[src/rtl/cypher_entry_controller_pkg.sv]
// Shared state encoding and sizing helpers for the cypher entry controller.
package cypher_entry_controller_pkg;

    typedef enum logic [2:0] {
        ST_IDLE    = 3'd0,
        ST_COLLECT = 3'd1,
        ST_CHECK   = 3'd2,
        ST_OPEN    = 3'd3,
        ST_LOCKOUT = 3'd4
    } state_e;

    localparam int DIGIT_W_DEF = 4;

    function automatic int cnt_width(input int max_val);
        return (max_val < 1) ? 1 : $clog2(max_val + 1);
    endfunction

    function automatic int max3(input int a, input int b, input int c);
        int m;
        m = (a > b) ? a : b;
        return (m > c) ? m : c;
    endfunction

endpackage

[src/rtl/cypher_entry_controller_timer.sv]
// Loadable down-counter with a zero flag; shared by the entry timeout, open and lockout phases.
module cypher_entry_controller_timer #(
    parameter int W = 7
) (
    input  logic         clock,
    input  logic         reset,
    input  logic         load,
    input  logic [W-1:0] load_value,
    input  logic         dec,
    output logic         zero
);

    logic [W-1:0] count_r;

    // Counter register: load wins over decrement, decrement saturates at zero.
    always_ff @(posedge clock or negedge reset) begin
        if (!reset) begin
            count_r <= W'(0);
        end else if (load) begin
            count_r <= load_value;
        end else if (dec && (count_r != W'(0))) begin
            count_r <= count_r - W'(1);
        end else begin
            count_r <= count_r;
        end
    end

    assign zero = (count_r == W'(0));

endmodule

[src/rtl/cypher_entry_controller.sv]
// Keypad code entry sequencer: collects digits, compares against the stored cypher,
// and drives unlock/fail outcomes with a consecutive-failure lockout.
module cypher_entry_controller
    import cypher_entry_controller_pkg::*;
#(
    parameter int DIGIT_W        = DIGIT_W_DEF,
    parameter int DIGITS         = 4,
    parameter int MAX_FAILS      = 3,
    parameter int TIMEOUT_CYCLES = 32,
    parameter int OPEN_CYCLES    = 16,
    parameter int LOCKOUT_CYCLES = 64
) (
    input  logic                           clock,
    input  logic                           reset,
    input  logic                           cfg_we,
    input  logic [DIGIT_W*DIGITS-1:0]      cfg_cypher,
    input  logic                           digit_valid,
    input  logic [DIGIT_W-1:0]             digit,
    output logic                           digit_ready,
    output logic                           unlock,
    output logic                           unlocked,
    output logic                           fail,
    output logic                           timeout,
    output logic                           locked,
    output logic [$clog2(MAX_FAILS+1)-1:0] fail_count
);

    localparam int CW    = DIGIT_W * DIGITS;
    localparam int FC_W  = $clog2(MAX_FAILS + 1);
    localparam int IDX_W = cnt_width(DIGITS);
    localparam int TMR_W = cnt_width(max3(TIMEOUT_CYCLES, OPEN_CYCLES, LOCKOUT_CYCLES));

    state_e            state_r, state_nx_s;
    logic [CW-1:0]     cypher_r, entry_r;
    logic [IDX_W-1:0]  index_r, index_nx_s;
    logic [FC_W-1:0]   fail_count_r, fc_nx_s, fc_inc_s;
    logic              match_r, pend_r, pend_nx_s;
    logic              unlock_r, unlocked_r, fail_r, timeout_r, locked_r;
    logic              unlock_nx_s, unlocked_nx_s, fail_nx_s, timeout_nx_s, locked_nx_s;
    logic              digit_ready_s, accept_s, cypher_we_s, entry_clr_s;
    logic              tmr_load_s, tmr_dec_s, timer_zero_s;
    logic [TMR_W-1:0]  tmr_val_s;

    assign digit_ready_s = ((state_r == ST_IDLE) || (state_r == ST_COLLECT)) && !cfg_we;
    assign accept_s      = digit_valid && digit_ready_s;
    assign fc_inc_s      = fail_count_r + FC_W'(1);

    cypher_entry_controller_timer #(.W(TMR_W)) u_timer (
        .clock      (clock),
        .reset      (reset),
        .load       (tmr_load_s),
        .load_value (tmr_val_s),
        .dec        (tmr_dec_s),
        .zero       (timer_zero_s)
    );

    // Next-state and next-output decode.
    always_comb begin
        state_nx_s    = state_r;
        index_nx_s    = index_r;
        pend_nx_s     = 1'b0;
        fc_nx_s       = fail_count_r;
        unlock_nx_s   = 1'b0;
        unlocked_nx_s = unlocked_r;
        fail_nx_s     = 1'b0;
        timeout_nx_s  = 1'b0;
        locked_nx_s   = locked_r;
        cypher_we_s   = 1'b0;
        entry_clr_s   = 1'b0;
        tmr_load_s    = 1'b0;
        tmr_dec_s     = 1'b0;
        tmr_val_s     = TMR_W'(0);
        case (state_r)
            ST_IDLE, ST_COLLECT: begin
                if ((state_r == ST_IDLE) && cfg_we) begin
                    cypher_we_s = 1'b1;
                    fc_nx_s     = FC_W'(0);
                end else if (accept_s) begin
                    if (index_r == IDX_W'(DIGITS - 1)) begin
                        index_nx_s = IDX_W'(0);
                        state_nx_s = ST_CHECK;
                    end else begin
                        index_nx_s = index_r + IDX_W'(1);
                        tmr_load_s = 1'b1;
                        tmr_val_s  = TMR_W'(TIMEOUT_CYCLES - 1);
                        state_nx_s = ST_COLLECT;
                    end
                end else if (state_r == ST_COLLECT) begin
                    if (timer_zero_s) begin
                        timeout_nx_s = 1'b1;
                        entry_clr_s  = 1'b1;
                        index_nx_s   = IDX_W'(0);
                        state_nx_s   = ST_IDLE;
                    end else begin
                        tmr_dec_s = 1'b1;
                    end
                end else begin
                    state_nx_s = ST_IDLE;
                end
            end
            // First cycle registers the compare; the outcome is applied in the second.
            ST_CHECK: begin
                if (!pend_r) begin
                    pend_nx_s = 1'b1;
                end else begin
                    entry_clr_s = 1'b1;
                    if (match_r) begin
                        unlock_nx_s   = 1'b1;
                        unlocked_nx_s = 1'b1;
                        fc_nx_s       = FC_W'(0);
                        tmr_load_s    = 1'b1;
                        tmr_val_s     = TMR_W'(OPEN_CYCLES - 1);
                        state_nx_s    = ST_OPEN;
                    end else begin
                        fail_nx_s = 1'b1;
                        fc_nx_s   = fc_inc_s;
                        if (fc_inc_s == FC_W'(MAX_FAILS)) begin
                            locked_nx_s = 1'b1;
                            tmr_load_s  = 1'b1;
                            tmr_val_s   = TMR_W'(LOCKOUT_CYCLES - 1);
                            state_nx_s  = ST_LOCKOUT;
                        end else begin
                            state_nx_s = ST_IDLE;
                        end
                    end
                end
            end
            ST_OPEN: begin
                if (timer_zero_s) begin
                    unlocked_nx_s = 1'b0;
                    state_nx_s    = ST_IDLE;
                end else begin
                    tmr_dec_s = 1'b1;
                end
            end
            ST_LOCKOUT: begin
                if (timer_zero_s) begin
                    locked_nx_s = 1'b0;
                    fc_nx_s     = FC_W'(0);
                    state_nx_s  = ST_IDLE;
                end else begin
                    tmr_dec_s = 1'b1;
                end
            end
            default: begin
                unlocked_nx_s = 1'b0;
                locked_nx_s   = 1'b0;
                entry_clr_s   = 1'b1;
                index_nx_s    = IDX_W'(0);
                state_nx_s    = ST_IDLE;
            end
        endcase
    end

    // State, datapath and registered outputs.
    always_ff @(posedge clock or negedge reset) begin
        if (!reset) begin
            state_r      <= ST_IDLE;
            cypher_r     <= CW'(0);
            entry_r      <= CW'(0);
            index_r      <= IDX_W'(0);
            fail_count_r <= FC_W'(0);
            match_r      <= 1'b0;
            pend_r       <= 1'b0;
            unlock_r     <= 1'b0;
            unlocked_r   <= 1'b0;
            fail_r       <= 1'b0;
            timeout_r    <= 1'b0;
            locked_r     <= 1'b0;
        end else begin
            state_r      <= state_nx_s;
            index_r      <= index_nx_s;
            fail_count_r <= fc_nx_s;
            match_r      <= (entry_r == cypher_r);
            pend_r       <= pend_nx_s;
            unlock_r     <= unlock_nx_s;
            unlocked_r   <= unlocked_nx_s;
            fail_r       <= fail_nx_s;
            timeout_r    <= timeout_nx_s;
            locked_r     <= locked_nx_s;
            if (cypher_we_s) begin
                cypher_r <= cfg_cypher;
            end else begin
                cypher_r <= cypher_r;
            end
            if (entry_clr_s) begin
                entry_r <= CW'(0);
            end else if (accept_s) begin
                entry_r <= (entry_r << DIGIT_W) | CW'(digit);
            end else begin
                entry_r <= entry_r;
            end
        end
    end

    assign digit_ready = digit_ready_s;
    assign unlock      = unlock_r;
    assign unlocked    = unlocked_r;
    assign fail        = fail_r;
    assign timeout     = timeout_r;
    assign locked      = locked_r;
    assign fail_count  = fail_count_r;

endmodule

[config.mk]
export PLATFORM = asap7
export DESIGN_NAME = cypher_entry_controller
export DESIGN_NICKNAME = d
export VERILOG_FILES = /design/src/rtl/cypher_entry_controller_pkg.sv /design/src/rtl/cypher_entry_controller_timer.sv /design/src/rtl/cypher_entry_controller.sv
export SDC_FILE = /design/constraint.sdc
export NUM_CORES = 1
export LEC_CHECK = 0
export BUFFER_PORTS_ARGS = -buffer_cell BUFx4_ASAP7_75t_R
export CAP_MARGIN = 20
export CELL_PAD_IN_SITES_DETAIL_PLACEMENT = 0
export CELL_PAD_IN_SITES_GLOBAL_PLACEMENT = 1
export CORE_ASPECT_RATIO = 0.8
export CORE_MARGIN = 1.2
export CORE_UTILIZATION = 52
export CORNER = TC
export CTS_CLUSTER_DIAMETER = 40
export DETAILED_ROUTE_END_ITERATION = 6
export GPL_ROUTABILITY_DRIVEN = 0
export GPL_TIMING_DRIVEN = 0
export MAX_ROUTING_LAYER = M5
export PLACE_DENSITY = 0.88
export SYNTH_ARGS = -nofsm -noshare
export SYNTH_HDL_FRONTEND = slang
export SYNTH_SLANG_ARGS = --single-unit
[constraint.sdc]
# times in ps, capacitances in fF
create_clock -name clock -period 440 [get_ports clock]
set_input_delay 22 -clock clock [delete_from_list [all_inputs] [get_ports clock]]
set_output_delay 22 -clock clock [all_outputs]
set_load 1 [all_outputs]
## Word-level counts from Yosys, hierarchy flattened

Index checks and enable logic that the tools add are counted.

- Add/sub/neg operators: 3
- Eq/ne operators: 17
- Mux-type cells: 68
- Bitwise operators: 4
- Reductions and logical operators: 22

Operators by type and width:

| kind | count |
|---|---|
| $mux 3 | 12 |
| $mux 1 | 32 |
| $mux 16 | 2 |
| $mux 6 | 3 |
| $eq 16x16->1 | 1 |
| $ne 2x2->1 const B | 8 |
| $or 16x4->16 | 1 |
| $mux 5 | 3 |
| $mux 7 | 2 |
| $pmux 6 s2 | 1 |
| $reduce_and 4->1 | 3 |
| $mux 2 | 5 |
| $eq 3x2->1 const B | 3 |
| $pmux 1 s3 | 3 |
| $pmux 3 s3 | 1 |
| $reduce_or 3->1 | 3 |
| $logic_not 7->1 | 1 |
| $reduce_bool 7->1 | 1 |
| $sub 7x1->7 const B | 1 |
| $ne 3x3->1 const B | 2 |
| $pmux 2 s3 | 1 |
| $pmux 3 s2 | 1 |
| $reduce_and 5->1 | 1 |
| $logic_and 1x1->1 | 4 |
| other kinds (14) | 19 |

- Register bits after elaboration: 54
- Bits of input ports: 24
- Output and inout bits: 8
- Logic and storage cells: 127

## Depth between registers and ports, before layout

Gate-level depths: netlist of run 1.

- Depth after elaboration: 10
- Mapped depth: 7

## Modules after synthesis

A second synthesis of run 1 with hierarchy kept.

- Cell total of the unflattened synthesis: 264
- Area, all modules: 41.320 sq um

By module, submodules not included:

| module | instances | cells an instance | area an instance (sq um) | seq. area each (sq um) |
|---|---|---|---|---|
| cypher_entry_controller | 1 | 217 | 34.817 | 17.817 |
| cypher_entry_controller_timer | 1 | 47 | 6.503 | 2.654 |

## Least setup slack after synthesis of run 1

Ideal clock, no wire load.

- Path kind: reg2reg
- Start: reg u_timer.count_r[1]
- End: reg u_timer.count_r[4]
- Arrival time: 242.7 ps
- Setup slack: 178.8 ps
- Cell stages (with the launch flop): 7
- Period minus slack after synthesis: 261.2 ps
- Cells stage by stage: DFFASRHQNx1 AND4x2 AND3x1 AO32x1 BUFx6f AND3x1 OR3x2

- Longest elaborated chain between the ends: 8
- Elaborated cells between the ends (all ways): 12
- Those cells by class: 1 x add/sub; 7 x mux; 4 x reduce/logical

Ends and longest elaborated chain:

| what | RTL line | source |
|---|---|---|
| start: declaration | cypher_entry_controller_timer.sv:13 | `logic [W-1:0] count_r;` |
| start signal: assignment | cypher_entry_controller_timer.sv:20 | `count_r <= load_value;` |
| start signal: assignment | cypher_entry_controller_timer.sv:22 | `count_r <= count_r - W'(1);` |
| start signal: assignment | cypher_entry_controller_timer.sv:24 | `count_r <= count_r;` |
| $logic_not 7->1 | cypher_entry_controller_timer.sv:28 | `assign zero = (count_r == W'(0));` |
| $mux 1 | cypher_entry_controller.sv:89, cypher_entry_controller.sv:129, cypher_entry_controller.sv:137 |  |
| $mux 1 | cypher_entry_controller.sv:88 | `end else if (state_r == ST_COLLECT) begin` |
| $mux 1 | cypher_entry_controller.sv:78 | `end else if (accept_s) begin` |
| $mux 1 | cypher_entry_controller.sv:75 | `if ((state_r == ST_IDLE) && cfg_we) begin` |
| $pmux 1 s2 | cypher_entry_controller.sv:73 | `case (state_r)` |
| $logic_and 1x1->1 | cypher_entry_controller_timer.sv:21 | `end else if (dec && (count_r != W'(0))) begin` |
| $reduce_bool 2->1 (no source line) | n/a |  |

Parallel ways exist; a longest one is shown, timed or not. The select of a mux whose other input is x is not followed.
A chain may end at the register's enable or synchronous reset.

## Final worst setup path of run 1

Ends and elaborated chain as after synthesis.

==> results.md, run 1 <==
* Async SR Flop Fraction at 100%
* Fraction of layout cells with a size suffix above 1 at 38.0%
* Antenna viol nets, final at 0
* Core region area at 78.2 sq um
* Final hold viol count at 0
* Tmin final at 287 ps
* Cell with the most instances after synthesis: DFFASRHQNx1
* RSZ-0062 raised after global routing: no
* Worst hold path class: in2reg
* ANT cells at 0
* WL per Instance at 1.75 microns
* Clock skew at around 7.7 ps
* M2 global-route usage at 20.0%
* Part of the cycle the worst path needs at 65.2%
* I/O pin count at 32
* Yosys cell types at 38
* Pleak at between 30 and 40 nW
* Area leader, netlist: DFFASRHQNx1
* PD cells at 11800 mW/mm^2
* Synth top area cells: DFFASRHQNx1, XNOR2x2, OA211x2
* Crit path max fanout at 8
* Grt M4 use at 2.20%
* Setup TNS at 0 ps
* CTS buffer count at 5
* Root Driver: BUFx2
* Fin util at 67.7%
* Port Buf Inserts at 31
* Synth top area share at 48.4%
* #FFs+latches synth at 54
* First-iteration detailed-routing DRC count at 105
* Max cap viols at 0
* Post-CTS setup buffer count at 0
* Max-Slew Margin vs Limit at 25.1%
* Ys Warns at 1
* Largest net degree at the start of global routing at 55
* Drt pass-1 iters at 3
* Worst hold slack at 4.89 ps
* Placed inst area at 49.4 sq um
* Avg Vias per Cell at 6.39
* Die Wd at around 12 microns
* CTS tree: done
* Worst EP arrival at about 330 ps
* TritonCTS Sinks at 54
* Required @ worst endpoint at 486 ps
* Clk slew on worst S/H paths at 55 ps
* Pwr Total at approximately 0.63 mW
* Slew Viols, Final at 0
* Run status: finished clean
* Netlist Area Pre-Place at between 40 and 50 sq um
* Worst skew pair latency at 62 ps
* Grt M3 use at about 14%
* Post-synthesis instance total at 274
* Area taken by multi-input logic gates at 18.7 sq um
* Final HPWL DP at 574 microns
* Ys flop type: DFFASRHQNx1
* NumNets Final at ~430
* GR peak layer: M2
* Vias at 2959
* Commonest cells post-synth: DFFASRHQNx1, INVx1, AO21x1, NAND2x1, NOR2x1
* Crit start category: register
* Maximum vdd drop at 3650 uV
* DIE HEIGHT at between 10 and 15 microns
* WS Path Type: reg2reg
* Fmax at 3.49 GHz
* Max clock buf depth at 2
* First-pass GRT wire length at approximately 1300 microns
* GRT overflow at 0
* Crit. End Element: register
* Number of global-route vias before repair at ~2700
* Mean Syn Cell Area at 0.154 sq um
* H-tree depth at 2
* Register area at a little over 20 sq um
* # rows at 29
* Starting Density at 54.0%
* Seq/Total Area, Yosys at between 40% and 50%
* Slew @ Worst Pin at 240 ps
* DRC at 0
* Tot GR Track Use at 10.1%
* Drt total wl at 808 microns
* Fillcell total at 397
* Die area at 131 sq um
* Final Cell Area at 52.9 sq um
* Setup violations, final at 0
* Area Overhead vs Synth at 25.3%
-- per-stage QoR --
stage / instances / setup WS (ps)
CTS: 462 / 155
finish: 463 / 153
global route: 463 / 148
detailed placement: 416 / 166
floorplan: 327 / 179
global placement: 416 / 167
-- report_power, final --
part           internal (mW)  switching (mW)  total [mW]
Combinational          0.171           0.116       0.287
Sequential             0.212          0.0582       0.271
Clock                 0.0162          0.0517      0.0679
-- registers in the layout (all words and copies together) (netlist names) --
name / flops
unlocked: 1
state_r: 3
unlock: 1
locked: 1
entry_r: 16
match_r: 1
fail_count: 2
u_timer.count_r: 7
fail: 1
cypher_r: 16
pend_r: 1
timeout: 1
index_r: 3
-- timing repair --
item | CTS | global route
hold buffers | 38 | 1
hold endpoints to repair | 74 | 1
gates resized for setup | 0 | 0
-- metal layers --
layer	wire length [microns]	share of wire [%]
M2	330	41
M4	75	9.3
M3	380	47
M6	0	0
M7	0	0
M5	22	2.7
-- critical path, cell delays in order, from the launching register on --
cell	delay, ps
DFFASRHQNx1	84
AND4x2	58
AND3x1	33
AO32x1	31
BUFx6f	22
AND3x1	25
OR3x2	17
-- cells by family after synthesis --
family / synth area share, %
AND/OR/NAND/NOR: 19.1
AO/OA/AOI/OAI: 18.4
flip-flops: 48.4
buffers and inverters: 7.14
XOR/XNOR: 6.83
other: 0.104
-- placed cells by master (no fill, tap or decap), drive strengths merged --
cell type and instances:
OR4 2, OA31 1, AO33 1, NOR2 21
AOI211 3, DFFASRHQN 54, AOI22 1, AND5 2
AO22 3, OR2 3, OAI21 6, AOI21 2
AND2 3, OA211 18, AND3 11, AND4 7
XNOR2 18, AO32 1, OA21 5, INV 36
BUF 87, AO21 27, TIEHI 54, OR3 12
AO211 1, NAND2 26
-- cell type report --
type,instances,area share [%]
sequential,54,38.7
multi-input combinational,174,35.4
timing repair buffer,70,11.3
tie,54,4.46
tap,58,3.19
buffer,12,2.92
inverter,33,2.78
clock buffer,5,0.689
clock inverter,3,0.578
-- worst paths after layout --
kind	start	endpoint	slack [ps]	cells past startpoint
max	u_timer.count_r[1]	u_timer.count_r[4]	153	6
min	digit[1]	entry_r[1]	5	3
max reg2reg	u_timer.count_r[1]	u_timer.count_r[4]	153	6
min reg2reg	index_r[2]	index_r[2]	54	1
max in group asynchronous	reset	entry_r[13]	353	3
min in group asynchronous	reset	u_timer.count_r[3]	38	3
(Power assumes the default switching activity.)
==> run 2, diff against run 1 <==
CORE_UTILIZATION = 44   (was 52)
PLACE_DENSITY = 0.8   (was 0.88)
clock period = 240 ps   (was 440 ps; I/O delays follow)
==> results.md, run 2 (synthesis results as in run 1) <==
* Tot GR Track Use at 8.95%
* Crit start category: register
* Clk pwr share at about 11%
* WL per Instance at approximately 1.7 microns
* Max clock buf depth at 2
* TritonCTS Sinks at 54
* CTS tree: done
* Crit. End Element: register
* Avg Vias per Cell at 6.19
* DRC at 0
* Part of the cycle the worst path needs at 110%
* CP Cell Sequence: BUFx12 > NAND2x2 > AO211x2 > NOR2x2 > AOI21x1 > BUFx6f > OA211x2
* Antenna viol nets, final at 0
* Sequential fraction of design power at 40.1%
* Slew Viols, Final at 0
* CTS buffer count at 5
* Vias at between 3000 and 4000
* Placed cell count at 420
* Failing checks: negative setup slack
* Pleak at between 40 and 50 nW
* Fmax at ~3.8 GHz
* I/O pin count at 32
* Fillcell total at about 500
* Worst EP arrival at 307 ps
* DIE HEIGHT at 11.2 microns
* WS Path Type: reg2reg
* Switch share at 34.6%
* Non-filler cells, final at 491
* Run status: complete, but fails checks
* Slew @ Worst Pin at 232 ps
* Setup violations, final at 26
* GRT overflow at 0
* Crit path max fanout at 10
* Max stage delay cell, worst path: DFFASRHQNx1
* Die Wd at roughly 13 microns
* Clk slew on worst S/H paths at 31 ps
* Worst hold path class: in2reg
* Fin util at between 60% and 70%
* Largest stage delay on the critical path at 69 ps
* Fraction of layout cells with a size suffix above 1 at 43.1%
* # rows at 31
* Int Power at 0.800 mW
* Core region area at 91.3 sq um
* Number of global-route vias before repair at 2789
* Largest net degree at the start of global routing at between 50 and 60
* Clock skew at 4.16 ps
* Max cap viols at 0
* First-iteration detailed-routing DRC count at 74
* Final hold viol count at 0
* Switching pwr at between 0.4 and 0.5 mW
* Starting Density at 46.3%
* RSZ-0062 raised after global routing: yes
* Top Registers: cypher_r: 16 flops, entry_r: 16 flops, u_timer.count_r: 7 flops
* Combinational share of power at 49.1%
* H-tree depth at 2
* Setup TNS at -422 ps
* Drt total wl at between 800 and 900 microns
* PD cells at ~22000 mW/mm^2
* NumNets Final at 452
* Final WS setup at -24.1 ps
* Max-Slew Margin vs Limit at 27.5%
* Commonest non-fill, non-tap cells in the layout: DFFASRHQNx1, TIEHIx1, BUFx2
* Maximum vdd drop at around 11000 uV
* Tmin final at ~260 ps
* Final HPWL DP at between 500 and 600 microns
* Die area at 149 sq um
* Drt pass-1 iters at 4
* ANT cells at 0
* Required @ worst endpoint at approximately 280 ps
* Area Overhead vs Synth at 33.6%
* Worst skew pair latency at 59 ps
* First-pass GRT wire length at 1330 microns
* Root Driver: BUFx4
* Port Buf Inserts at 31
==> run 2: cell types whose count changed in the layout (fill, tap and decap cells not counted), moves of 2 or more <==
| cell | previous run | this run |
|---|---|---|
| INVx1 | 31 | 29 |
| INVx4 | 0 | 2 |
| BUFx6f | 2 | 10 |
| INVx6 | 2 | 0 |
| BUFx2 | 48 | 40 |
| AND3x1 | 11 | 9 |
| BUFx4 | 31 | 37 |
| BUFx3 | 3 | 18 |
==> run 2: through the flow <==
step	total power [mW]	instance area [sq um]	hold WS (ps)	setup slack (ps)
5_1_grt	1.27	56.5	0.353	-29.1
3_5_place_dp	1.02	49.9	43.1	-29.9
2_1_floorplan	0.948	44.9	-9.16	-19.1
6_report	1.22	56.5	3.67	-24.1
3_3_place_gp	1.02	49.9	41.9	-29.8
4_1_cts	1.21	56.0	2.23	-21.6
==> run 2: power by group through the flow <==
stage | sequential (mW) | combinational, mW | clock, mW
floorplan | 0.490 | 0.458 | 0
global placement | 0.505 | 0.512 | 0
detailed placement | 0.506 | 0.516 | 0
CTS | 0.490 | 0.586 | 0.135
global route | 0.498 | 0.628 | 0.142
finish | 0.490 | 0.601 | 0.132
==> run 2: worst max-delay path: cells and delay by family, from the launching register on <==
| kind | cells | cell delay, ps |
|---|---|---|
| AO/OA/AOI/OAI | 3 | 85 |
| buffers and inverters | 2 | 63 |
| flip-flops | 1 | 69 |
| AND/OR/NAND/NOR | 2 | 28 |
==> run 2: repair_timing <==
action | in CTS | in global routing
cloned | 2 | 0
setup buffers | 19 | 3
gates resized for setup | 7 | 8
endpoints found under the hold margin | 75 | 0
hold buffers | 39 | 0
pin swaps | 15 | 7
setup endpoints to repair | 40 | 39
==> run 2: worst paths after layout <==
path / startpoint / end / slack, ps / depth (start not counted)
setup reg to reg: state_r[1] / entry_r[5] / -24 / 7
hold / removal: digit[2] / entry_r[2] / 4 / 3
min in group asynchronous: reset / cypher_r[11] / 35 / 3
setup / recovery: state_r[1] / entry_r[5] / -24 / 7
hold reg to reg: index_r[2] / index_r[2] / 53 / 1
max in group asynchronous: reset / state_r[0] / 160 / 3
==> run 2: routing by layer <==
metal	global-route usage [%]	wire, microns	vias to the layer above	share of wire, %
M7	-	0	-	0
M6	-	0	0	0
M5	1.81	22	0	2.7
M4	1.34	48	23	5.8
M3	12.9	394	127	47
M2	17.5	365	1713	44
M1	-	-	1177	-
==> run 2: cell type report <==
class	count	area, sq um	area share, %
tap	62	1.81	3.20
tie	54	2.36	4.18
multi-input combinational	174	18.9	33.5
sequential	54	20.5	36.3
inverter	33	1.55	2.74
buffer	12	2.03	3.59
clock inverter	3	0.248	0.439
clock buffer	5	0.510	0.904
timing repair buffer	94	8.56	15.2
